File: config.mk
export PLATFORM = ihp-sg13g2
export DESIGN_NAME = iopmp_check_arbiter_flat
export DESIGN_NICKNAME = d
export VERILOG_FILES = /design/src/rtl/iopmp_check_arbiter_if.sv /design/src/rtl/iopmp_check_arbiter.sv /design/src/flat_wrapper.sv
export SDC_FILE = /design/constraint.sdc
export NUM_CORES = 1
export LEC_CHECK = 0
export ABC_AREA = 1
export ABC_CLOCK_PERIOD_IN_PS = 1200
export BUFFER_PORTS_ARGS = -buffer_cell sg13g2_buf_2
export CORE_MARGIN = 35
export CORE_UTILIZATION = 46
export DETAILED_ROUTE_END_ITERATION = 12
export PLACE_DENSITY_LB_ADDON = 0.1
export SYNTH_ARGS = -nofsm -noshare
export SYNTH_HDL_FRONTEND = slang
export SYNTH_SLANG_ARGS = --single-unit
File: constraint.sdc
create_clock -name clk -period 1.2 [get_ports clk]
set_input_delay 0.12 -clock clk [delete_from_list [all_inputs] [get_ports clk]]
set_output_delay 0.12 -clock clk [all_outputs]
set_load 0.01 [all_outputs]
File: src/rtl/iopmp_check_arbiter_if.sv
// Access-type package and the request/checker bundle shared by the arbiter and its neighbours.
// slave = arbiter view, master = request handlers plus checker view.
package iopmp_check_arbiter_pkg;
  typedef enum logic {
    IOPMP_ACC_READ  = 1'b0,
    IOPMP_ACC_WRITE = 1'b1
  } iopmp_req_e;
endpackage

interface iopmp_check_arbiter_if #(
  parameter int N         = 2,
  parameter int AddrWidth = 34,
  parameter int RridWidth = 1
);
  logic [N-1:0]                              req_valid_i;
  logic [N-1:0][AddrWidth-1:0]               req_addr_i;
  iopmp_check_arbiter_pkg::iopmp_req_e [N-1:0] req_access_i;
  logic [N-1:0]                              rsp_valid_o;
  logic [N-1:0]                              rsp_denied_o;
  logic [N-1:0]                              rsp_err_o;
  logic                                      chk_valid_o;
  logic [AddrWidth-1:0]                      chk_addr_o;
  iopmp_check_arbiter_pkg::iopmp_req_e       chk_access_o;
  logic [RridWidth-1:0]                      chk_rrid_o;
  logic                                      chk_done_i;
  logic                                      chk_denied_i;

  modport slave (
    input  req_valid_i, req_addr_i, req_access_i, chk_done_i, chk_denied_i,
    output rsp_valid_o, rsp_denied_o, rsp_err_o, chk_valid_o, chk_addr_o, chk_access_o, chk_rrid_o
  );

  modport master (
    output req_valid_i, req_addr_i, req_access_i, chk_done_i, chk_denied_i,
    input  rsp_valid_o, rsp_denied_o, rsp_err_o, chk_valid_o, chk_addr_o, chk_access_o, chk_rrid_o
  );
endinterface

File: src/rtl/iopmp_check_arbiter.sv
// Round-robin arbiter sharing one IOPMP checker among IOPMPNumChan channels, one check in flight.
// Optional WAIT timeout with forced deny enabled by defining IOPMP_CHK_TIMEOUT_EN.
module iopmp_check_arbiter
  import iopmp_check_arbiter_pkg::*;
#(
  parameter int IOPMPNumChan  = 2,
  parameter int AddrWidth     = 34,
  parameter int RridWidth     = (IOPMPNumChan > 1) ? $clog2(IOPMPNumChan) : 1,
  parameter int TimeoutCycles = 16
) (
  input  logic                  clk,
  input  logic                  rst,
  iopmp_check_arbiter_if.slave  bus,
  output logic                  busy_o
);

  localparam int IdxW = (IOPMPNumChan > 1) ? $clog2(IOPMPNumChan) : 1;
  localparam logic [IdxW:0]   NumChanW = (IdxW + 1)'(IOPMPNumChan);
  localparam logic [IdxW-1:0] LastIdx  = IdxW'(IOPMPNumChan - 1);

  typedef enum logic [1:0] {IDLE, ISSUE, WAIT, RESP} state_e;

  state_e               state_q, state_d;
  logic [IdxW-1:0]      rr_ptr_q, rr_ptr_d;
  logic [IdxW-1:0]      grant_q, grant_d;
  logic [AddrWidth-1:0] addr_q, addr_d;
  iopmp_req_e           access_q, access_d;
  logic                 denied_q, denied_d;

  logic                 pick_found;
  logic [IdxW-1:0]      pick_idx;
  logic [IdxW:0]        cand_sum;
  logic [IdxW-1:0]      cand;

`ifdef IOPMP_CHK_TIMEOUT_EN
  localparam int CntW = $clog2(TimeoutCycles + 1);
  localparam logic [CntW-1:0] CntLast = CntW'(TimeoutCycles - 1);
  logic [CntW-1:0] cnt_q, cnt_d;
  logic            err_q, err_d;
`else
  logic unused_timeout;
  assign unused_timeout = (TimeoutCycles == 0);
`endif

  // Walk from the highest offset down so the channel closest to rr_ptr wins.
  always_comb begin
    pick_found = 1'b0;
    pick_idx   = '0;
    cand_sum   = '0;
    cand       = '0;
    for (int off = IOPMPNumChan - 1; off >= 0; off--) begin
      cand_sum = {1'b0, rr_ptr_q} + (IdxW + 1)'(off);
      cand     = (cand_sum >= NumChanW) ? IdxW'(cand_sum - NumChanW) : IdxW'(cand_sum);
      if (bus.req_valid_i[cand]) begin
        pick_found = 1'b1;
        pick_idx   = cand;
      end
    end
  end

  always_comb begin
    state_d  = state_q;
    rr_ptr_d = rr_ptr_q;
    grant_d  = grant_q;
    addr_d   = addr_q;
    access_d = access_q;
    denied_d = denied_q;
`ifdef IOPMP_CHK_TIMEOUT_EN
    cnt_d    = cnt_q;
    err_d    = err_q;
`endif
    case (state_q)
      IDLE: begin
        if (pick_found) begin
          grant_d  = pick_idx;
          addr_d   = bus.req_addr_i[pick_idx];
          access_d = bus.req_access_i[pick_idx];
          state_d  = ISSUE;
        end
      end
      ISSUE: begin
`ifdef IOPMP_CHK_TIMEOUT_EN
        cnt_d = '0;
`endif
        state_d = WAIT;
      end
      WAIT: begin
        if (bus.chk_done_i) begin
          denied_d = bus.chk_denied_i;
`ifdef IOPMP_CHK_TIMEOUT_EN
          err_d    = 1'b0;
`endif
          state_d  = RESP;
        end
`ifdef IOPMP_CHK_TIMEOUT_EN
        else if (cnt_q == CntLast) begin
          denied_d = 1'b1;
          err_d    = 1'b1;
          state_d  = RESP;
        end else begin
          cnt_d = cnt_q + 1'b1;
        end
`endif
      end
      RESP: begin
        rr_ptr_d = (grant_q == LastIdx) ? '0 : grant_q + 1'b1;
        state_d  = IDLE;
      end
      default: state_d = IDLE;
    endcase
  end

  always_ff @(posedge clk) begin
    if (rst) begin
      state_q  <= IDLE;
      rr_ptr_q <= '0;
      grant_q  <= '0;
      addr_q   <= '0;
      access_q <= IOPMP_ACC_READ;
      denied_q <= 1'b0;
`ifdef IOPMP_CHK_TIMEOUT_EN
      cnt_q    <= '0;
      err_q    <= 1'b0;
`endif
    end else begin
      state_q  <= state_d;
      rr_ptr_q <= rr_ptr_d;
      grant_q  <= grant_d;
      addr_q   <= addr_d;
      access_q <= access_d;
      denied_q <= denied_d;
`ifdef IOPMP_CHK_TIMEOUT_EN
      cnt_q    <= cnt_d;
      err_q    <= err_d;
`endif
    end
  end

  assign bus.chk_valid_o  = (state_q == ISSUE);
  assign bus.chk_addr_o   = addr_q;
  assign bus.chk_access_o = access_q;
  assign bus.chk_rrid_o   = RridWidth'(grant_q);
  assign busy_o           = (state_q != IDLE);

  for (genvar gi = 0; gi < IOPMPNumChan; gi++) begin : g_rsp
    logic sel;
    assign sel                   = (state_q == RESP) && (grant_q == IdxW'(gi));
    assign bus.rsp_valid_o[gi]   = sel;
    assign bus.rsp_denied_o[gi]  = sel & denied_q;
`ifdef IOPMP_CHK_TIMEOUT_EN
    assign bus.rsp_err_o[gi]     = sel & err_q;
`else
    assign bus.rsp_err_o[gi]     = 1'b0;
`endif
  end

endmodule

File: src/flat_wrapper.sv
// flat-port wrapper written by rule: the top's interface ports become plain ports
module iopmp_check_arbiter_flat import iopmp_check_arbiter_pkg::*;
#(
  parameter int IOPMPNumChan  = 2,
  parameter int AddrWidth     = 34,
  parameter int RridWidth     = (IOPMPNumChan > 1) ? $clog2(IOPMPNumChan) : 1,
  parameter int TimeoutCycles = 16
)
  (clk, rst, busy_o, bus_req_valid_i, bus_req_addr_i, bus_req_access_i, bus_chk_done_i, bus_chk_denied_i, bus_rsp_valid_o, bus_rsp_denied_o, bus_rsp_err_o, bus_chk_valid_o, bus_chk_addr_o, bus_chk_access_o, bus_chk_rrid_o);
  iopmp_check_arbiter_if #(.N((2)), .AddrWidth(AddrWidth), .RridWidth(RridWidth)) bus_i ();
  input  logic clk;
  input  logic rst;
  output logic busy_o;
  input wire logic [$bits(bus_i.req_valid_i)-1:0] bus_req_valid_i;
  input wire logic [$bits(bus_i.req_addr_i)-1:0] bus_req_addr_i;
  input wire logic [$bits(bus_i.req_access_i)-1:0] bus_req_access_i;
  input wire logic [$bits(bus_i.chk_done_i)-1:0] bus_chk_done_i;
  input wire logic [$bits(bus_i.chk_denied_i)-1:0] bus_chk_denied_i;
  output wire logic [$bits(bus_i.rsp_valid_o)-1:0] bus_rsp_valid_o;
  output wire logic [$bits(bus_i.rsp_denied_o)-1:0] bus_rsp_denied_o;
  output wire logic [$bits(bus_i.rsp_err_o)-1:0] bus_rsp_err_o;
  output wire logic [$bits(bus_i.chk_valid_o)-1:0] bus_chk_valid_o;
  output wire logic [$bits(bus_i.chk_addr_o)-1:0] bus_chk_addr_o;
  output wire logic [$bits(bus_i.chk_access_o)-1:0] bus_chk_access_o;
  output wire logic [$bits(bus_i.chk_rrid_o)-1:0] bus_chk_rrid_o;
  assign bus_i.req_valid_i = bus_req_valid_i;
  assign bus_i.req_addr_i = bus_req_addr_i;
  assign bus_i.req_access_i = bus_req_access_i;
  assign bus_i.chk_done_i = bus_chk_done_i;
  assign bus_i.chk_denied_i = bus_chk_denied_i;
  assign bus_rsp_valid_o = bus_i.rsp_valid_o;
  assign bus_rsp_denied_o = bus_i.rsp_denied_o;
  assign bus_rsp_err_o = bus_i.rsp_err_o;
  assign bus_chk_valid_o = bus_i.chk_valid_o;
  assign bus_chk_addr_o = bus_i.chk_addr_o;
  assign bus_chk_access_o = bus_i.chk_access_o;
  assign bus_chk_rrid_o = bus_i.chk_rrid_o;
  iopmp_check_arbiter #(.IOPMPNumChan(IOPMPNumChan), .AddrWidth(AddrWidth), .RridWidth(RridWidth), .TimeoutCycles(TimeoutCycles)) u_core (.clk(clk), .rst(rst), .bus(bus_i), .busy_o(busy_o));
endmodule
==> results.yml, run 1 <==
power:
  p_int_w: 0.00266
  p_sw_share_pct: 22.0
  clock_power_share_pct: 16.4
  vdd_drop_max_mv: 13.0
  switchingPower_w: 0.000750
  leakagePower_nw: 245
  power_frac_comb_pct: 22.8
  pwr-share-seq_pct: 60.7
  powerDensity_nw_per_um2: 572
cells_and_area:
  ff_latch_area_um2: 1960
  drive_above_1_share_pct: 30.8
  layout.nets: 597
  multi_input_area_um2: 1980
  diodes: 0
  final_cell_mix: "buf_2, nand2_1, nor2b_1, inv_1"
  mostFrequentLayoutCell: "buf_2"
  fill_cells: 552
  instances_no_fill: 519
  syn_to_final_growth_pct: 28.4
clock_network:
  path_clk_slew_ns: 0.04
  cts_buffer_depth: 2
  cts_setup_buffers: 0
  numCtsBuffers: 9
  post_cts_resize_count: 0
  clock_sinks: 40
  cts_tree: "built"
  clkLatencyLatePin_ns: 0.22
  ctsHtreeMaxLevel: 3
  cts_root_buf: "buf_4"
  ctsHoldBuffers: 0
drt:
  drt_iter0_markers: 74
  vias: 2365
  wire_per_inst_um: 23.7
  wl_metal3_um: 5500
  drcViolationCount: 0
  routed_wl_um: 12300
  postRouteAntennaNets: 0
  metal4_length_um: 62
  via_per_inst: 4.56
  drt-metal2-wl_um: 6720
  firstDrtPassIters: 4
yosys:
  syn_avg_cell_area_um2: 13.6
  synthDistinctLibCells: 21
  ys_warn_count: 1
  seq_area_frac_synth_pct: 42.1
  synthesis.area_um2: 4650
  synth_cells: 341
  ys_ff_latch: 40
die:
  die_width_um: 171
  start_util_pct: 49.1
  fp-row-count: 25
  coreArea_um2: 9480
  io_pins: 120
  die-area_um2: 29100
  dieHeight_um: 171
  nWellTaps: 0
place:
  port_buffers: 117
  place.gp.congestion: 0.546
  dp_slack_ns: 0.193
  dpl.hpwl_um: 10800
  placedCellCount: 510
sta:
  fmax_mhz: 990
  tightest_slew_ns: 0.175
  setup_viol: 0
  relSlewSlack_pct: 93.0
  drv_slew: 0
  hold_viol: 0
  fin_ws_ns: 0.190
  fin_skew_ns: 0.00332
  drv_fanout: 0
  setup_tns_ns: 0
  period_needed_ns: 1.01
  period_share_pct: 84.1
  whs_ns: 0.0799
  rsz0062_at_grt: "no"
hold_path:
  holdPathStages: 3
  min_path_type: "in2reg"
global_route:
  overflow: 0
  grt_pass1_wl_um: 18000
  track_usage_pct: 5.74
  antenna_found_initial: 0
  grt_pass1_vias: 2531
  grt_max_degree: 9
worst_setup_path:
  critPathCaptureType: "flip-flop"
  r2r_cells: 6
  path_cells: "nor2_2, nand2_2, buf_2, buf_2, a21oi_1, nor2b_1"
  crit_top_cell: "buf_2"
  criticalPathCategory: "reg2reg"
  crit_arrival_ns: 1.11
  start_kind: "flip-flop"
  worstPathMaxFanout: 8
  max_stage_delay_ns: 0.21
  slowest_stage: "dfrbpq_1"
  worst-endpoint-required_ns: 1.30
job:
  max-cap-violations: 0
status:
  status: "complete, no violations"
[flip-flops by register name (all words and copies together), names as in the netlist]
| register | flops |
|---|---|
| u_core.bus.chk_access_o | 1 |
| u_core.denied_q | 1 |
| u_core.bus.chk_addr_o | 34 |
| u_core.rr_ptr_q | 1 |
| u_core.bus.chk_rrid_o | 1 |
| u_core.state_q | 2 |
[worst max-delay path: cells and delay by family, from the launching register on]
family	cells	cell delay [ns]
simple gates	3	0.31
buf+inv	2	0.29
flops	1	0.21
compound gates	1	0.08
[metal layers]
metal / track usage, % / vias to the layer above / share of wire [%]
Metal1: - / 1366 / -
Metal2: 14.2 / 970 / 55
Metal3: 9.25 / 29 / 45
Metal4: 0 / 0 / 0.50
Metal5: 0 / - / 0
[layout make-up]
type / count / share of cell area, %
Multi-Input combinational cell: 233 / 33.1
Clock buffer: 9 / 2.19
Sequential cell: 40 / 32.8
Timing Repair Buffer: 151 / 22.6
Inverter: 44 / 4.16
Tie cell: 42 / 5.10
[cells in the mapped netlist, drive strengths merged]
cell type | n | area share [%]
nand3 | 1 | 0.20
nor2 | 7 | 1.2
nor2b | 70 | 14
nor3 | 5 | 0.98
inv | 44 | 5.3
and2 | 1 | 0.20
a21oi | 38 | 7.9
tielo | 1 | 0.16
nand2 | 111 | 18
buf | 22 | 9.6
tiehi | 1 | 0.16
dfrbpq | 40 | 42
[worst paths after layout]
path                             startpoint                                      to  slack (ns)
max          u_core.state_q[1]$_SDFFE_PP0P_  u_core.bus.chk_addr_o[16]$_SDFFE_PP0P_        0.19
min                        bus_chk_denied_i            u_core.denied_q$_SDFFE_PP0P_        0.08
max reg2reg  u_core.state_q[1]$_SDFFE_PP0P_  u_core.bus.chk_addr_o[16]$_SDFFE_PP0P_        0.19
min reg2reg    u_core.rr_ptr_q$_SDFFE_PP0P_            u_core.rr_ptr_q$_SDFFE_PP0P_        0.32
[power groups by stage]
stage | Clock (W) | Sequential, W | Combinational [W]
after floorplan | 0 | 0.00212 | 0.000520
after global placement | 0 | 0.00209 | 0.000780
after detailed placement | 0 | 0.00209 | 0.000795
after CTS | 0.000578 | 0.00207 | 0.000798
after global routing | 0.000629 | 0.00209 | 0.000883
final | 0.000562 | 0.00207 | 0.000780
[per-stage QoR]
step                      cell area [um^2]  power [W]  utilization, %
after floorplan                       4940    0.00264               -
after global placement                5840    0.00287            61.6
after detailed placement              5840    0.00289            61.6
after CTS                             5970    0.00345            63.0
after global routing                  5970    0.00360            63.0
final                                 5970    0.00341            63.0
[cells by family after synthesis]
kind of cell	count (synthesis)	synth area share, %
AO/OA/AOI/OAI	38	7.88
buffers and inverters	66	15.0
flip-flops	40	42.1
AND/OR/NAND/NOR	195	34.7
other	2	0.312
(Power assumes the default switching activity.)
==> inputs of run 2 (changes only) <==
ABC_AREA = 0   (was 1)
ABC_CLOCK_PERIOD_IN_PS = 900   (was 1200)
CORE_UTILIZATION = 45   (was 46)
clock period = 0.9 ns   (was 1.2 ns; I/O delays follow)
==> run 2 against run 1 <==
The flow now finishes with violations (negative setup slack). Sequential cell count did not move. Global-route usage rose by 0.61 points. Synthesized area fell by 1.9%. Sequential power rose by 40%. Worst setup slack got worse by 0.25 ns. Clock skew rose by 0.0025 ns. Cell count fell by 4.2%.
==> results.yml, run 2 <==
cells_and_area:
  largest_reg_flops: 34
  final_area_um2: 6800
  fin_util_pct: 71.7
  layout.nets: 575
  diodes: 0
  mostFrequentLayoutCell: "buf_2"
  syn_to_final_growth_pct: 49.0
  final_cell_mix: "buf_2, a221oi_1, buf_1, tiehi"
  instances_no_fill: 497
  drive_above_1_share_pct: 36.8
  fill_cells: 448
sta:
  period_needed_ns: 0.958
  drv_slew: 0
  period_share_pct: 106
  fin_ws_ns: -0.0583
  fin_skew_ns: 0.00580
  relSlewSlack_pct: 92.8
  drv_fanout: 0
  whs_ns: 0.0367
  fmax_mhz: 1040
  setup_viol: 40
  tightest_slew_ns: 0.181
  setup_tns_ns: -1.03
  hold_viol: 0
  rsz0062_at_grt: "yes"
global_route:
  overflow: 0
  grt_pass1_vias: 2823
  track_usage_pct: 6.34
  grt_pass1_wl_um: 20200
  antenna_found_initial: 0
  grt_max_degree: 9
worst_setup_path:
  start_kind: "flip-flop"
  crit_arrival_ns: 0.87
  criticalPathCategory: "reg2out"
  r2r_cells: 6
  worstPathMaxFanout: 3
  worst-endpoint-required_ns: 0.81
  critPathCaptureType: "output port"
clock_network:
  ctsHtreeMaxLevel: 3
  clock_sinks: 40
  ctsHoldBuffers: 0
  clkLatencyLatePin_ns: 0.23
  cts_root_buf: "buf_4"
  numCtsBuffers: 9
  cts_buffer_depth: 2
  cts_tree: "built"
  path_clk_slew_ns: 0.04
die:
  io_pins: 120
  die_width_um: 171
  die-area_um2: 29100
  start_util_pct: 48.1
  nWellTaps: 0
  coreArea_um2: 9480
  fp-row-count: 25
  dieHeight_um: 171
yosys:
  synthDistinctLibCells: 27
  synth_most_common_cell: "a221oi_1"
  synth_top_area_share_pct: 42.9
  ys_dominant_reg_cell: "dfrbpq_1"
  seq_area_frac_synth_pct: 42.9
  netlist_top_cells_area: "dfrbpq_1, a221oi_1, and2_1"
  ys_ff_latch: 40
  ys_warn_count: 1
  synthesis.area_um2: 4560
  synth_largest_area_cell: "dfrbpq_1"
  syn_avg_cell_area_um2: 16.2
  yosys-top-cells-count: "a221oi_1, dfrbpq_1, and2_1, inv_1, o21ai_1"
  synth_cells: 281
status:
  status: "complete, but fails checks"
  violations: "negative setup slack"
drt:
  via_per_inst: 5.63
  wire_per_inst_um: 28.2
  drt_iter0_markers: 162
  postRouteAntennaNets: 0
  wl_metal3_um: 6320
  drcViolationCount: 0
  vias: 2799
  firstDrtPassIters: 5
  drt-metal2-wl_um: 7190
  metal4_length_um: 491
  routed_wl_um: 14000
place:
  placed_area_um2: 6180
  placedCellCount: 461
  place.gp.congestion: 0.554
  port_buffers: 117
  dpl.hpwl_um: 11600
hold_path:
  holdPathStages: 3
  min_path_type: "in2reg"
job:
  max-cap-violations: 0
power:
  powerDensity_nw_per_um2: 796
  vdd_drop_max_mv: 6.78
  leakagePower_nw: 222
==> run 2: cell type report <==
class                           count  area (um^2)  share of cell area [%]
Multi-Input combinational cell    162         1900                    27.9
Tie cell                           42          305                    4.48
Sequential cell                    40         1970                    28.9
Inverter                           39          227                    3.34
Clock buffer                        9          131                    1.92
Timing Repair Buffer              205         2270                    33.4
==> run 2: per-layer routing <==
| layer | global-route usage [%] | vias to the layer above | part of all wire [%] |
|---|---|---|---|
| Metal5 | 0 | - | 0.021 |
| Metal4 | 0 | 2 | 3.5 |
| Metal3 | 10.3 | 95 | 45 |
| Metal2 | 15.7 | 1244 | 51 |
| Metal1 | - | 1458 | - |
==> run 2: path summary, 6_finish.rpt <==
kind                                                             start                                     end  slack [ns]
worst max-delay path                    u_core.state_q[0]$_SDFFE_PP0P_                     bus_rsp_denied_o[1]       -0.06
worst min-delay path                                bus_req_addr_i[13]  u_core.bus.chk_addr_o[13]$_SDFFE_PP0P_        0.04
worst max register to register          u_core.state_q[0]$_SDFFE_PP0P_  u_core.bus.chk_addr_o[10]$_SDFFE_PP0P_       -0.05
worst min register to register  u_core.bus.chk_addr_o[12]$_SDFFE_PP0P_  u_core.bus.chk_addr_o[12]$_SDFFE_PP0P_        0.30
==> run 2: critical path, cell delays in order (launching register included) <==
cell and delay (ns):
dfrbpq_2 0.20, buf_8 0.07, buf_1 0.07, and3_1 0.13, and2_1 0.09, buf_2 0.08
==> run 2: timing repair <==
action                     CTS  global route
pin swaps                   30            23
resized for setup           22            19
setup buffers               23             9
setup endpoints to repair   20            44
==> run 2: cells by family (layout without fill, tap and decap cells) <==
family / after synthesis / in the layout / share of synthesized area (%)
muxes: 1 / 1 / 0.398
buffers and inverters: 77 / 253 / 15.6
and+or+nand+nor: 51 / 51 / 10.4
AOI/OAI and AO/OA: 109 / 109 / 30.0
xor gates and xnor gates: 1 / 1 / 0.318
other: 2 / 42 / 0.318
DFF: 40 / 40 / 42.9
==> run 2: where the power goes <==
part	internal, W	switching, W	total, W
logic	0.000978	0.000777	0.00175
registers	0.00279	0.0000966	0.00289
clock network	0.000366	0.000401	0.000767
==> run 2: metrics by stage <==
stage	setup WS (ns)	total power, W
4_1_cts	-0.0669	0.00536
2_1_floorplan	0.0797	0.00369
3_3_place_gp	-0.00754	0.00432
5_1_grt	-0.135	0.00567
3_5_place_dp	-0.0308	0.00435
6_report	-0.0583	0.00541
==> inputs of run 3 (changes only) <==
CORE_MARGIN = 20   (was 35)
CTS_BUF_LIST = sg13g2_buf_8 sg13g2_buf_16   (was not set)
==> run 3 against run 2 <==
Register-to-register slack gained 0.03 ns. Critical path depth grew 2. Fmax up 4.3%. Combinational power decreased by 7%. Cell count shrank 2.2%. First-iteration DRC count rose by 16%. Non-clock buffer count decreased by 11. Clock-buffer cell count is the same. Sequential cell count stayed put. The run still ends with negative setup slack unresolved. Hold slack better by 0.073 ns. Global-route usage up 2.0 points. Critical endpoint is now u_core.bus.chk_addr_o[16]$_SDFFE_PP0P_.
==> results.yml, run 3 (synthesis gave the netlist of run 2 again) <==
status:
  status: "complete, but fails checks"
  violations: "negative setup slack"
clock_network:
  path_clk_slew_ns: 0.03
  clock_sinks: 40
  numCtsBuffers: 9
  ctsHoldBuffers: 0
  ctsHtreeMaxLevel: 3
  cts_tree: "built"
  cts_buffer_depth: 2
  clkLatencyLatePin_ns: 0.17
  cts_root_buf: "buf_8"
worst_setup_path:
  start_kind: "flip-flop"
  slowest_stage: "dfrbpq_2"
  path_buf_inv: 4
  criticalPathCategory: "reg2reg"
  max_stage_delay_ns: 0.19
  crit_arrival_ns: 0.95
  path_cells: "nor2_2, buf_2, inv_4, buf_8, buf_16, a221oi_1, a221oi_1"
  worstPathMaxFanout: 8
  crit_family: "buffers and inverters"
  worst-endpoint-required_ns: 0.93
  critPathCaptureType: "flip-flop"
  crit_top_cell: "a221oi_1"
global_route:
  track_usage_pct: 8.38
  overflow: 0
  antenna_found_initial: 0
  grt_pass1_vias: 2694
  grt_max_degree: 9
  grt_pass1_wl_um: 18300
die:
  io_pins: 120
  die-area_um2: 19800
  nWellTaps: 0
  dieHeight_um: 141
  start_util_pct: 48.1
  coreArea_um2: 9480
  fp-row-count: 25
  die_width_um: 141
cells_and_area:
  multi_input_area_um2: 1890
  largest_reg_flops: 34
  mostFrequentLayoutCell: "buf_2"
  final_area_um2: 6690
  ff_latch_area_um2: 1970
  layout.nets: 564
  syn_to_final_growth_pct: 46.6
  drive_above_1_share_pct: 35.8
  fill_cells: 480
  diodes: 0
  final_cell_mix: "buf_2, a221oi_1, buf_1, tiehi"
drt:
  drcViolationCount: 0
  vias: 2646
  wire_per_inst_um: 25.0
  drt_iter0_markers: 188
  routed_wl_um: 12200
  via_per_inst: 5.44
  postRouteAntennaNets: 0
  firstDrtPassIters: 4
sta:
  drv_slew: 0
  tightest_slew_ns: 0.177
  hold_viol: 0
  fin_ws_ns: -0.0186
  whs_ns: 0.110
  setup_viol: 8
  drv_fanout: 0
  fmax_mhz: 1090
  period_share_pct: 102
  fin_skew_ns: 0.00264
  period_needed_ns: 0.919
  rsz0062_at_grt: "yes"
  relSlewSlack_pct: 93.0
place:
  port_buffers: 117
  placed_area_um2: 6160
  dp_slack_ns: -0.0550
  place.gp.congestion: 0.549
  dpl.hpwl_um: 9920
power:
  p_sw_share_pct: 22.6
  leakagePower_nw: 223
  total_power_w: 0.00570
  switchingPower_w: 0.00129
  clock_power_share_pct: 20.7
  powerDensity_nw_per_um2: 852
  vdd_drop_max_mv: 17.0
  p_int_w: 0.00441
  power_frac_comb_pct: 28.4
  pwr-share-seq_pct: 50.9
hold_path:
  min_path_type: "in2reg"
job:
  max-cap-violations: 0
run 3: cell type report:
class	count	area share, %
Timing Repair Buffer	194	31.3
Sequential cell	40	29.4
Multi-Input combinational cell	162	28.2
Tie cell	42	4.56
Inverter	39	3.39
Clock buffer	9	3.17
run 3: final timing paths:
kind	from	end	slack, ns	cells past startpoint
setup reg to reg	u_core.state_q[0]$_SDFFE_PP0P_	u_core.bus.chk_addr_o[16]$_SDFFE_PP0P_	-0.02	7
hold reg to reg	u_core.bus.chk_addr_o[7]$_SDFFE_PP0P_	u_core.bus.chk_addr_o[7]$_SDFFE_PP0P_	0.30	2
hold / removal	bus_req_addr_i[21]	u_core.bus.chk_addr_o[21]$_SDFFE_PP0P_	0.11	3
setup / recovery	u_core.state_q[0]$_SDFFE_PP0P_	u_core.bus.chk_addr_o[16]$_SDFFE_PP0P_	-0.02	7
run 3: what timing repair did:
| item | CTS | global route |
|---|---|---|
| setup buffers | 8 | 8 |
| endpoints found under the setup margin | 22 | 37 |
| gates resized for setup | 18 | 8 |
| pin swaps | 15 | 25 |
run 3: power groups by stage:
stage	sequential, W	clock (W)	combinational (W)
after global routing	0.00292	0.00127	0.00176
after floorplan	0.00296	0	0.000730
after global placement	0.00290	0	0.00139
final	0.00290	0.00118	0.00162
after detailed placement	0.00291	0	0.00141
after CTS	0.00290	0.00121	0.00156
run 3: per-layer routing:
layer	routed length (um)	vias up	track usage [%]
Metal1	-	1439	-
Metal2	6410	1140	21.9
Metal3	5340	67	12.8
Metal4	399	0	0
Metal5	0	-	0
run 3: tightest hold or removal path: stages:
cell and delay, ns:
buf_2 0.06, o21ai_1 0.04, a221oi_1 0.06
run 3: stage by stage:
step	TNS (ns)	util, %	cells
after floorplan	0	-	321
after global placement	-0.124	65.0	462
after detailed placement	-0.254	65.0	462
after CTS	-0.222	69.4	479
after global routing	-1.92	70.6	486
final	-0.0519	70.6	486
